### config.mk
export PLATFORM = asap7
export DESIGN_NAME = p_to_s_flat
export DESIGN_NICKNAME = d
export VERILOG_FILES = /design/src/rtl/p_to_s_if.sv /design/src/rtl/p_to_s.sv /design/src/flat_wrapper.sv
export SDC_FILE = /design/constraint.sdc
export NUM_CORES = 1
export LEC_CHECK = 0
export BUFFER_PORTS_ARGS = -buffer_cell BUFx2_ASAP7_75t_R
export CAP_MARGIN = 20
export CORE_MARGIN = 0.75
export CORE_UTILIZATION = 55
export CORNER = WC
export CTS_CLUSTER_DIAMETER = 5
export CTS_CLUSTER_SIZE = 28
export DETAILED_ROUTE_END_ITERATION = 12
export GPL_TIMING_DRIVEN = 0
export PLACE_DENSITY_LB_ADDON = 0.1
export SKIP_LAST_GASP = 1
export SLEW_MARGIN = 20
export SYNTH_ARGS = -nofsm -noshare
export SYNTH_HDL_FRONTEND = slang
export SYNTH_SLANG_ARGS = --single-unit
### constraint.sdc
# times in ps, capacitances in fF
create_clock -name clk -period 362 [get_ports clk]
set_clock_uncertainty 5 [all_clocks]
set_input_delay 72.4 -clock clk [delete_from_list [all_inputs] [get_ports clk]]
set_output_delay 72.4 -clock clk [all_outputs]
set_load 2 [all_outputs]
### src/rtl/p_to_s_if.sv
// Parallel word port and serial bit port of the parallel-to-serial front end.
// slave = the serializer itself, master = whatever drives words in and bits out.
interface p_to_s_if #(
   parameter int WIDTH = 6
);
   logic             s_valid;
   logic [WIDTH-1:0] s_data;
   logic             s_ready;
   logic             valid_a;
   logic             data_a;
   logic             ready_a;

   modport slave (
      input  s_valid,
      input  s_data,
      input  ready_a,
      output s_ready,
      output valid_a,
      output data_a
   );

   modport master (
      output s_valid,
      output s_data,
      output ready_a,
      input  s_ready,
      input  valid_a,
      input  data_a
   );
endinterface

### src/rtl/p_to_s.sv
// Parallel-to-serial front end: words are buffered in a DEPTH-entry FIFO and
// emitted LSB-first, one bit per accepted beat, on the valid/ready serial port.
module p_to_s #(
   parameter int WIDTH = 6,
   parameter int DEPTH = 4
) (
   input  logic      clk,
   input  logic      rst_n,
   p_to_s_if.slave   bus
);
   localparam int PW = (DEPTH > 1) ? $clog2(DEPTH) : 1;
   localparam int CW = PW + 1;
   localparam int BW = (WIDTH > 1) ? $clog2(WIDTH) : 1;
   localparam logic [CW-1:0] FULL_CNT = CW'(DEPTH);
   localparam logic [BW-1:0] LAST_BIT = BW'(WIDTH - 1);

   typedef enum logic {
      ST_IDLE  = 1'b0,
      ST_SHIFT = 1'b1
   } state_t;

   logic [WIDTH-1:0] r_mem [DEPTH];
   logic [PW-1:0]    r_wr_ptr;
   logic [PW-1:0]    r_rd_ptr;
   logic [CW-1:0]    r_count;

   state_t           r_state;
   logic [WIDTH-1:0] r_shreg;
   logic [BW-1:0]    r_bit_cnt;
   logic             r_valid_a;
   logic             r_data_a;

   state_t           w_state_next;
   logic [WIDTH-1:0] w_shreg_next;
   logic [BW-1:0]    w_bit_cnt_next;
   logic             w_valid_next;
   logic             w_data_next;
   logic             w_pop;
   logic             w_push;
   logic             w_full;
   logic             w_empty;
   logic [WIDTH-1:0] w_head;
   logic [BW-1:0]    w_bit_inc;

   assign w_full      = (r_count == FULL_CNT);
   assign w_empty     = (r_count == '0);
   assign w_push      = bus.s_valid && !w_full;
   assign w_head      = r_mem[r_rd_ptr];
   assign w_bit_inc   = r_bit_cnt + BW'(1);

   assign bus.s_ready = !w_full;
   assign bus.valid_a = r_valid_a;
   assign bus.data_a  = r_data_a;

   // FIFO storage carries no reset: emptiness is tracked by r_count alone.
   always_ff @(posedge clk) begin
      if (w_push)
         r_mem[r_wr_ptr] <= bus.s_data;
   end

   always_ff @(posedge clk or negedge rst_n) begin
      if (!rst_n) begin
         r_wr_ptr <= '0;
         r_rd_ptr <= '0;
         r_count  <= '0;
      end else begin
         if (w_push)
            r_wr_ptr <= r_wr_ptr + PW'(1);
         if (w_pop)
            r_rd_ptr <= r_rd_ptr + PW'(1);
         case ({w_push, w_pop})
            2'b10:   r_count <= r_count + CW'(1);
            2'b01:   r_count <= r_count - CW'(1);
            default: r_count <= r_count;
         endcase
      end
   end

   always_ff @(posedge clk or negedge rst_n) begin
      if (!rst_n) begin
         r_state   <= ST_IDLE;
         r_shreg   <= '0;
         r_bit_cnt <= '0;
         r_valid_a <= 1'b0;
         r_data_a  <= 1'b0;
      end else begin
         r_state   <= w_state_next;
         r_shreg   <= w_shreg_next;
         r_bit_cnt <= w_bit_cnt_next;
         r_valid_a <= w_valid_next;
         r_data_a  <= w_data_next;
      end
   end

   // A word is loaded straight from the FIFO head so the next word can follow
   // the last bit of the current one with no idle beat in between.
   always_comb begin
      w_state_next   = r_state;
      w_shreg_next   = r_shreg;
      w_bit_cnt_next = r_bit_cnt;
      w_valid_next   = r_valid_a;
      w_data_next    = r_data_a;
      w_pop          = 1'b0;

      case (r_state)
         ST_IDLE: begin
            if (!w_empty) begin
               w_pop          = 1'b1;
               w_shreg_next   = w_head;
               w_data_next    = w_head[0];
               w_valid_next   = 1'b1;
               w_bit_cnt_next = '0;
               w_state_next   = ST_SHIFT;
            end else begin
               w_valid_next   = 1'b0;
            end
         end
         ST_SHIFT: begin
            if (bus.ready_a) begin
               if (r_bit_cnt != LAST_BIT) begin
                  w_bit_cnt_next = w_bit_inc;
                  w_data_next    = r_shreg[w_bit_inc];
               end else if (!w_empty) begin
                  w_pop          = 1'b1;
                  w_shreg_next   = w_head;
                  w_data_next    = w_head[0];
                  w_valid_next   = 1'b1;
                  w_bit_cnt_next = '0;
               end else begin
                  w_valid_next   = 1'b0;
                  w_state_next   = ST_IDLE;
               end
            end
         end
         default: begin
            w_state_next = ST_IDLE;
            w_valid_next = 1'b0;
         end
      endcase
   end
endmodule

### src/flat_wrapper.sv
// flat-port wrapper written by rule: the top's interface ports become plain ports
module p_to_s_flat 
#(
   parameter int WIDTH = 6,
   parameter int DEPTH = 4
)
  (clk, rst_n, bus_s_valid, bus_s_data, bus_ready_a, bus_s_ready, bus_valid_a, bus_data_a);
  p_to_s_if #(.WIDTH(WIDTH)) bus_i ();
  input  logic clk;
  input  logic rst_n;
  input wire logic [$bits(bus_i.s_valid)-1:0] bus_s_valid;
  input wire logic [$bits(bus_i.s_data)-1:0] bus_s_data;
  input wire logic [$bits(bus_i.ready_a)-1:0] bus_ready_a;
  output wire logic [$bits(bus_i.s_ready)-1:0] bus_s_ready;
  output wire logic [$bits(bus_i.valid_a)-1:0] bus_valid_a;
  output wire logic [$bits(bus_i.data_a)-1:0] bus_data_a;
  assign bus_i.s_valid = bus_s_valid;
  assign bus_i.s_data = bus_s_data;
  assign bus_i.ready_a = bus_ready_a;
  assign bus_s_ready = bus_i.s_ready;
  assign bus_valid_a = bus_i.valid_a;
  assign bus_data_a = bus_i.data_a;
  p_to_s #(.WIDTH(WIDTH), .DEPTH(DEPTH)) u_core (.clk(clk), .rst_n(rst_n), .bus(bus_i));
endmodule
# Yosys cells after proc, flatten, opt, wreduce, memory -nomap -nowiden
# Memories as Yosys holds them, arrays and structs flattened.
# Index checks and enable logic that the tools add are counted.
# W data, S select, Z words.
[op_classes]
mux = 27
eq_ne = 6
reduce_logical = 5
n_addsub = 5
n_bitwise = 1
order_cmp = 1
[op_table]
columns = ["op", "count"]
rows = [
  ["$mux W6", 3],
  ["$mux W1", 13],
  ["$pmux W3 S2", 2],
  ["$pmux W6 S2", 1],
  ["$mux W3", 3],
  ["$pmux W1 S2", 4],
  ["$add A3 B1 Y3 const B", 2],
  ["$add A2 B1 Y2 const B", 2],
  ["$lt A3 B4 Y1 const B", 1],
  ["$ne A2 B2 Y1 const B", 2],
  ["$bmux W1 S3", 1],
  ["$eq A3 B3 Y1 const B", 1],
  ["$logic_not A3 Y1", 1],
  ["$ne A3 B3 Y1 const B", 1],
  ["$sub A3 B1 Y3 const B", 1],
  ["$eq A2 B1 Y1 const B", 1],
  ["$eq A2 B2 Y1 const B", 1],
  ["$reduce_and A2 Y1", 1],
  ["$reduce_bool A2 Y1", 1],
  ["$logic_and A1 B1 Y1", 1],
  ["$logic_not A1 Y1", 1],
  ["$not A1 Y1", 1],
]
[word_totals]
inputBits = 10
elab_cells = 54
register_bits = 19
ram_bits = 24
output_inout_bits = 3
memories = 1
[memory_table]
columns = ["memory", "depth", "word_bits", "rd", "rd_ports_with_merged_regs", "write_ports", "line_no", "source"]
rows = [
  ["u_core.r_mem", 4, 6, 1, 0, 1, "p_to_s.sv:22", "logic [WIDTH-1:0] r_mem [DEPTH];"],
]

# Logic depth before layout (Yosys ltp)
# Gate-level depths: netlist of the first run.
[logic_depth]
ltp_word = 7
ltp_mapped = 8
ltp_nobuf = 5

# Least setup slack after synthesis of the first run
# No wires, ideal clock.
[synth_path]
path_kind = "reg2reg"
start = "register u_core.r_count[1]"
end = "register u_core.r_count[2]"
setup_slack_ps = -21.3
arrival_ps = 337.7
period_less_slack_ps = 383.3
stages_incl_launch_ff = 6
setup_time_ps = 40.6
required_time_ps = 316.4
cell_sequence = "DFFASRHQNx1 AND3x4 OR2x2 OA21x2 AO32x1 XNOR2x1"
[synth_between]
elab_chain_len = 7
[synth_rtl]
columns = ["element", "line_no", "source"]
rows = [
  ["start: declaration", "p_to_s.sv:25", "logic [CW-1:0] r_count;"],
  ["start signal: assignment", "p_to_s.sv:72", "2'b10: r_count <= r_count + CW'(1);"],
  ["start signal: assignment", "p_to_s.sv:73", "2'b01: r_count <= r_count - CW'(1);"],
  ["start signal: assignment", "p_to_s.sv:74", "default: r_count <= r_count;"],
  ["$logic_not A3 Y1", "p_to_s.sv:46", "assign w_empty = (r_count == '0);"],
  ["$mux W1", "p_to_s.sv:107, p_to_s.sv:123", ""],
  ["$mux W1", "p_to_s.sv:120", "if (r_bit_cnt != LAST_BIT) begin"],
  ["$mux W1", "p_to_s.sv:119", "if (bus.ready_a) begin"],
  ["$pmux W1 S2", "p_to_s.sv:105", "case (r_state)"],
  ["$eq A2 B1 Y1 / $eq A2 B2 Y1 (equally long branches)", "p_to_s.sv:71", "case ({w_push, w_pop})"],
  ["$pmux W3 S2 / $reduce_bool A2 Y1 (equally long branches)", "n/a", ""],
]
# Several ways; a longest one is shown, not always the timed one.
# A chain may end at the register's enable or synchronous reset.

# Final worst setup path of the first run
[layout_path]
start = "register u_core.r_count[0]"
end = "output bus_s_ready"
[layout_between]
elab_chain_len = 2
[layout_rtl]
columns = ["element", "line_no", "source"]
rows = [
  ["$eq A3 B3 Y1", "p_to_s.sv:45", "assign w_full = (r_count == FULL_CNT);"],
  ["$logic_not A1 Y1", "p_to_s.sv:51", "assign bus.s_ready = !w_full;"],
  ["end: declaration", "flat_wrapper.sv:14", "output wire logic [$bits(bus_i.s_ready)-1:0] bus_s_ready;"],
]
# No other way between the ends.

==> out/results.txt, run 1 <==
Synth Flop Type: DFFHQNx1
pwr dens: 15810 nW/um^2
Avg Synthesized Cell Area: 0.1393 um^2
R2R depth: 6
CP Max Fanout: 5
Worst R2R Start: u_core.r_count[1]$_DFFE_PN0P_
DIE AREA: 84.02 um^2
H-tree depth: 2
outcome: finished, violations left
synth unique cells: 34
top cell type by total area after synthesis: DFFASRHQNx1
Final setup viols: 19
share of layout cells above drive strength 1: 0.4048
CTS tree: built
fmax: 2638 MHz
IO buf count: 12
die extent in x: 9.166 um
I/O pins: 13
Final nets: 304
max-slew violations: 0
post-route ant nets: 0
Async S/R FF share, synth: 0.4419
VDD IR-drop max: 3.330 mV
Clock Tree Root: BUFx2
Synth Instances: 232
Int Power: 402.8 uW
Clock Latency Late Sink: 81 ps
largest net degree at the start of global routing: 20
wire length of the first global-routing pass: 905 um
Final TNS setup: -106.4 ps
1st-iter DRT viols: 39
register bit total from synthesis: 43
total gr overflow: 0
DR pass1 iterations: 3
Worst EP arrival: 302 ps
clock power share: 0.081
RD Place Congestion: 0.5413
post-layout util: 0.6791
total CTS buffers: 5
overall power: 617.9 uW
NetSw: 214.7 uW
crit start category: register
simple-gate share of the synthesized area: 0.2165
initial core utilization: 0.5616
final hold violation count: 0
clock slew at reported path FFs: 58 ps
Slew @ Worst Pin: 128.8 ps
leakage power: 419.2 nW
DRC Markers: 0
critical path type: register to output port
RSZ-0062 raised after global routing: yes
placed cell count: 318
worst reg-to-reg setup slack: -16 ps
Post-Syn Area: 32.32 um^2
Yosys Warn Count: 1
failing checks: setup timing
Seq pwr share: 0.390
final setup margin: -17.06 ps
sequential share of the synthesized area: 0.4393
CP Capture Type: output port
worst rel slew slack: 0.5974
area grow syn2layout: 20.93%
largest family of logic cells by synthesized area: simple AND/OR/NAND/NOR gates
count leader, synth: INVx1
Yosys top cell area share: 0.2228
total track usage: 0.08497
Layout fillers: 310
minimum clock period: 379.1 ps
combinational fraction of design power: 0.528
cell row count: 28
hpwl dp: 367.3 um
Via-to-Cell Ratio: 6.323
WP data required: 285 ps
vias: 2213
Die Span Y: 9.166 um
vias in the first global route: 1999
detailed-route wire length per cell: 1.640 um
Clock Path Buffers: 2
dpl ws: -34.43 ps
Tightest Hold Check Type: primary input to async pin
core area: 57.56 um^2
clock sinks: 43
worst r2r dst: u_core.r_count[2]$_DFFE_PN0P_
sw frac: 0.3474
antenna cells: 0
top cells by area, synth: DFFASRHQNx1 22%, DFFHQNx1 22%, AO21x1 7.0%
xor/xnor share of the synthesized area: 0.04060
synth cell count leaders: 33 x INVx1, 26 x AO21x1, 24 x DFFHQNx1
adder-cell share of the synthesized area: 0
total wire length: 574 um
Non-Filler Instances: 350
MaxCap Viol Count: 0
final worst path period share: 1.047
complex-gate fraction of the synthesized area: 0.2124
## worst max-delay path by stage
stage	start	end	depth (start not counted)
3_3_place_gp	u_core.r_count[1]$_DFFE_PN0P_	u_core.r_shreg[3]$_DFFE_PN0P_	5
5_1_grt	u_core.r_count[0]$_DFFE_PN0P_	bus_s_ready	4
6_report	u_core.r_count[0]$_DFFE_PN0P_	bus_s_ready	4
3_5_place_dp	u_core.r_count[1]$_DFFE_PN0P_	u_core.r_shreg[3]$_DFFE_PN0P_	5
2_1_floorplan	u_core.r_count[1]$_DFFE_PN0P_	u_core.r_count[2]$_DFFE_PN0P_	5
4_1_cts	u_core.r_count[0]$_DFFE_PN0P_	bus_s_ready	4
## cells in the final DEF, fill, tap and decap left out, types with 4 or more instances in the layout
master	n
BUFx2	35
INVx1	29
AO21x1	26
DFFHQNx1	24
DFFASRHQNx1	19
TIEHIx1	19
NAND2x1	16
NOR2x1	14
OA211x2	14
OA21x2	12
BUFx6f	9
OR3x1	8
AND3x1	8
NOR2x2	6
BUFx3	6
XNOR2x2	5
AND2x4	4
AND3x4	4
INVx2	4
AO21x2	4
## power groups by stage
| stage | Combinational [mW] | Clock (mW) | Sequential [mW] |
|---|---|---|---|
| global placement | 0.276 | 0 | 0.251 |
| detailed placement | 0.278 | 0 | 0.251 |
| floorplan | 0.250 | 0 | 0.246 |
| global route | 0.342 | 0.0544 | 0.245 |
| CTS | 0.304 | 0.0514 | 0.240 |
| finish | 0.326 | 0.0502 | 0.241 |
## metal layers
layer  GRT usage  vias to the layer above  share of wire  wire length (um)
M7             0                        -              0                 0
M2        0.2018                     1218           0.41               235
M6             0                        0              0                 0
M4       0.02397                       19          0.078                45
M5       0.02462                        0          0.021                12
M1             -                      876              -                 -
M3        0.1638                      100           0.49               281
## what timing repair did
item	CTS	global route
resized for setup	6	14
endpoints found under the setup margin	30	33
gates cloned	0	3
endpoints found under the hold margin	19	0
hold buffers	1	0
setup buffers	19	5
pin swaps	8	13
## logic make-up after synthesis
family                    Yosys count
other                               1
buffers and inverters              44
AOI/OAI and AO/OA                  64
and+or+nand+nor                    72
DFF                                43
xor gates and xnor gates            8
## critical path, stage by stage (launching register included)
cell and delay, ps:
DFFASRHQNx1 107, BUFx6f 39, AND2x4 29, NAND2x1 14, BUFx3 30
## stage by stage
stage / cell area [um^2] / hold slack [ps]
2_1_floorplan: 33.40 / 39.15
3_3_place_gp: 35.91 / 90.85
3_5_place_dp: 35.91 / 91.05
4_1_cts: 37.70 / 13.48
5_1_grt: 39.09 / 7.183
6_report: 39.09 / 14.68
## layout make-up
cell class / count / area [um^2] / share of cell area
Buffer: 8 / 1.079 / 0.02760
Sequential cell: 43 / 14.20 / 0.3633
Timing Repair Buffer: 38 / 3.208 / 0.08206
Clock inverter: 1 / 0.07290 / 0.001865
Multi-Input combinational cell: 146 / 16.08 / 0.4114
Tap cell: 56 / 1.633 / 0.04178
Inverter: 33 / 1.502 / 0.03842
Clock buffer: 6 / 0.4811 / 0.01231
Tie cell: 19 / 0.8311 / 0.02126
## registers in the layout (all words and copies together) (netlist names)
signal and cells:
u_core.bus.valid_a 1, u_core.r_mem 24, u_core.r_count 3, u_core.bus.data_a 1, u_core.r_shreg 6, u_core.r_state 1, u_core.r_wr_ptr 2, u_core.r_rd_ptr 2
u_core.r_bit_cnt 3
No activity file was read; power rests on OpenSTA's default activity.
==> run 2: changes to the inputs <==
--- a/config.mk
+++ b/config.mk
@@ -5,11 +5,13 @@
 export SDC_FILE = /design/constraint.sdc
 export NUM_CORES = 1
 export LEC_CHECK = 0
+export ABC_AREA = 1
 export BUFFER_PORTS_ARGS = -buffer_cell BUFx2_ASAP7_75t_R
 export CAP_MARGIN = 20
 export CORE_MARGIN = 0.75
 export CORE_UTILIZATION = 55
 export CORNER = WC
+export CTS_BUF_LIST = BUFx8_ASAP7_75t_R
 export CTS_CLUSTER_DIAMETER = 5
 export CTS_CLUSTER_SIZE = 28
 export DETAILED_ROUTE_END_ITERATION = 12
==> run 2 against run 1 <==
Utilization is 3.3 points higher. The run still ends with setup timing unresolved. Largest power group unchanged. Critical endpoint is now u_core.r_mem[0][5]$_DFFE_PP_. Clock power is 48% higher. Synthesized cell count is 6.5% higher. Critical path depth is 2 higher. Total power is 15% higher. Register-to-register slack better by 8 ps. Worst setup slack better by 9.4 ps. Global-route usage is 0.21 points lower. Fmax is 2.5% higher. Cell area is 7.1% higher. Largest cell class unchanged.
==> out/results.txt, run 2 <==
outcome: finished, violations left
failing checks: setup timing
CTS tree: built
Synth Flop Type: DFFHQNx1
max-slew violations: 0 (unchanged)
core area: 58.79 um^2 (+2.1%)
cell row count: 28 (unchanged)
clock slew at reported path FFs: 24 ps (-34 ps)
grt peak-use layer: M2
complex-gate fraction of the synthesized area: 0.2197 (+0.007201)
M2 WL: 235 um (unchanged)
top cell type by total area after synthesis: DFFASRHQNx1
final setup margin: -7.639 ps (+9.425 ps)
Avg Synthesized Cell Area: 0.1352 um^2 (-3.0%)
vias: 2259 (+2.1%)
commonest non-fill, non-tap cell in the layout: BUFx2
count leader, synth: NAND2x1
Final setup viols: 15 (-4)
WP data required: 408 ps (+124 ps)
GRT M2 Usage: 0.1915 (-0.01028)
RSZ-0062 raised after global routing: yes
detailed-route wire length per cell: 1.491 um (-9.1%)
sequential share of the synthesized area: 0.4253 (-0.01400)
pwr dens: 16920 nW/um^2 (+7.0%)
DRC Markers: 0 (unchanged)
Fin Hold WS: 13.94 ps (-0.7415 ps)
H-tree depth: 2 (unchanged)
largest net degree at the start of global routing: 20 (unchanged)
1st-iter DRT viols: 43 (+10%)
VDD IR-drop max: 3.893 mV (+17%)
synth cell count leaders: 35 x NAND2x1, 34 x NOR2x1, 30 x INVx1
Yosys top cell area share: 0.2157 (-0.007103)
Clock Path Buffers: 2 (unchanged)
most frequent cells in the layout: 40 x BUFx2, 32 x NAND2x1, 32 x NOR2x1, 29 x OA21x2
total track usage: 0.08287 (-0.002103)
M4 WL post-DR: 35 um (-22%)
GR Util M4: 0.01924 (-0.004730)
total wire length: 568 um (-1.0%)
adder-cell share of the synthesized area: 0 (unchanged)
top cells by area, synth: DFFASRHQNx1 22%, DFFHQNx1 21%, NAND2x1 9.2%
Synth Instances: 247 (+6.5%)
antenna cells: 0 (unchanged)
post-layout util: 0.7121 (+0.03298)
final worst path period share: 1.021 (-0.02604)
vias in the first global route: 2066 (+3.4%)
crit start category: register
max reg flops: 24 (unchanged)
Final TNS setup: -76.53 ps (+29.87 ps)
total gr overflow: 0 (unchanged)
overall power: 708.2 uW (+15%)
Clock Tree Root: BUFx8
initial core utilization: 0.5679 (+0.006398)
largest family of logic cells by synthesized area: simple AND/OR/NAND/NOR gates
wire length of the first global-routing pass: 909 um (+0.44%)
grt M3 use: 0.1644 (+0.0005907)
Yosys Warn Count: 1 (unchanged)
simple-gate share of the synthesized area: 0.2450 (+0.02847)
I/O pins: 13 (unchanged)
Tightest Hold Check Type: primary input to async pin
DIE AREA: 86.32 um^2 (+2.7%)
clock sinks: 43 (unchanged)
area grow syn2layout: 25.37%
DR pass1 iterations: 4 (+1)
post-route ant nets: 0 (unchanged)
biggest regs: u_core.r_mem (24), u_core.r_shreg (6)
Final nets: 335 (+10%)
CP Max Fanout: 10 (+5)
Via-to-Cell Ratio: 5.929 (-6.2%)
worst rel slew slack: 0.5883 (-0.009084)
xor/xnor share of the synthesized area: 0.03886 (-0.001731)
M3 wire len: 282 um (+0.36%)
critical path type: register to register
Clock Latency Late Sink: 68 ps (-13 ps)
die extent in x: 9.291 um (+1.4%)
Worst EP arrival: 416 ps (+114 ps)
Slew @ Worst Pin: 131.7 ps (+2.907 ps)
worst reg-to-reg setup slack: -8 ps (+8 ps)
fmax: 2705 MHz (+2.5%)
register bit total from synthesis: 43 (unchanged)
MaxCap Viol Count: 0 (unchanged)
share of layout cells above drive strength 1: 0.3908 (-0.01399)
Post-Syn Area: 33.39 um^2 (+3.3%)
RD Place Congestion: 0.5479 (+1.2%)
final hold violation count: 0 (unchanged)
total CTS buffers: 5 (unchanged)
CP Capture Type: register
dpl ws: -64.02 ps (-29.59 ps)
IO buf count: 12 (unchanged)
leakage power: 439.6 nW (+4.9%)
minimum clock period: 369.6 ps (-9.425 ps)
largest register by flop count: u_core.r_mem
Die Span Y: 9.291 um (+1.4%)
Async S/R FF share, synth: 0.4419 (unchanged)
hpwl dp: 360.8 um (-1.8%)
synth unique cells: 30 (-12%)
-- run 2: final timing paths --
kind,cells after the start,start,to
min in group clk,2,bus_s_data[4],u_core.r_mem[2][4]$_DFFE_PP_
setup reg to reg,6,u_core.r_count[0]$_DFFE_PN0P_,u_core.r_mem[0][5]$_DFFE_PP_
hold / removal,1,rst_n,u_core.r_count[2]$_DFFE_PN0P_
setup / recovery,6,u_core.r_count[0]$_DFFE_PN0P_,u_core.r_mem[0][5]$_DFFE_PP_
hold reg to reg,2,u_core.r_mem[3][2]$_DFFE_PP_,u_core.r_mem[3][2]$_DFFE_PP_
max in group asynchronous,1,rst_n,u_core.bus.valid_a$_DFFE_PN0P_
-- run 2: critical path: stages, from the launching register on --
cell and delay, ps:
DFFASRHQNx1 114, NAND2x2 34, OAI21x1 40, OR3x1 65
BUFx6f 40, NAND2x1 18, OA21x2 34
-- run 2: final cells by class --
cell class / instances / area [um^2]
plain buffers: 9 / 1.152
clock buffers: 5 / 0.8748
clock inverters: 2 / 0.1312
fillers: 315 / 16.93
inverters: 31 / 1.516
multi-input cells: 164 / 17.31
flip-flops and latches: 43 / 14.20
well taps: 56 / 1.633
tie cells: 19 / 0.8311
repair buffers: 52 / 4.214
-- run 2: cells by family (layout without fill, tap and decap cells) --
kind of cell / Yosys count / after routing
compound gates: 69 / 69
xor+xnor: 8 / 8
buf+inv: 40 / 99
flops: 43 / 43
other cells: 1 / 19
simple gates: 86 / 87
-- run 2: layer usage --
metal  part of all wire  up-vias
M7                    0        -
M6                    0        0
M5                0.026        0
M4                0.062       19
M3                 0.50       86
M2                 0.41     1234
M1                    -      920
-- run 2: power breakdown --
group          switching [mW]  internal (mW)  total [mW]
Sequential             0.0387          0.202       0.240
Combinational           0.191          0.202       0.393
Clock                  0.0361         0.0383      0.0744
-- run 2: per-stage QoR --
stage                     cell area (um^2)  instances
after detailed placement             36.95        333
final                                41.86        381
after floorplan                      34.44        265
after global placement               36.95        333
after CTS                            40.77        372
after global routing                 41.86        381
-- run 2: what timing repair did --
action                                  CTS  global route
gates cloned                              1             1
setup buffers                            31             8
endpoints found under the hold margin     0             0
resized for setup                        15            12
pin swaps                                18            16
hold buffers                              0             0
endpoints found under the setup margin   38            33
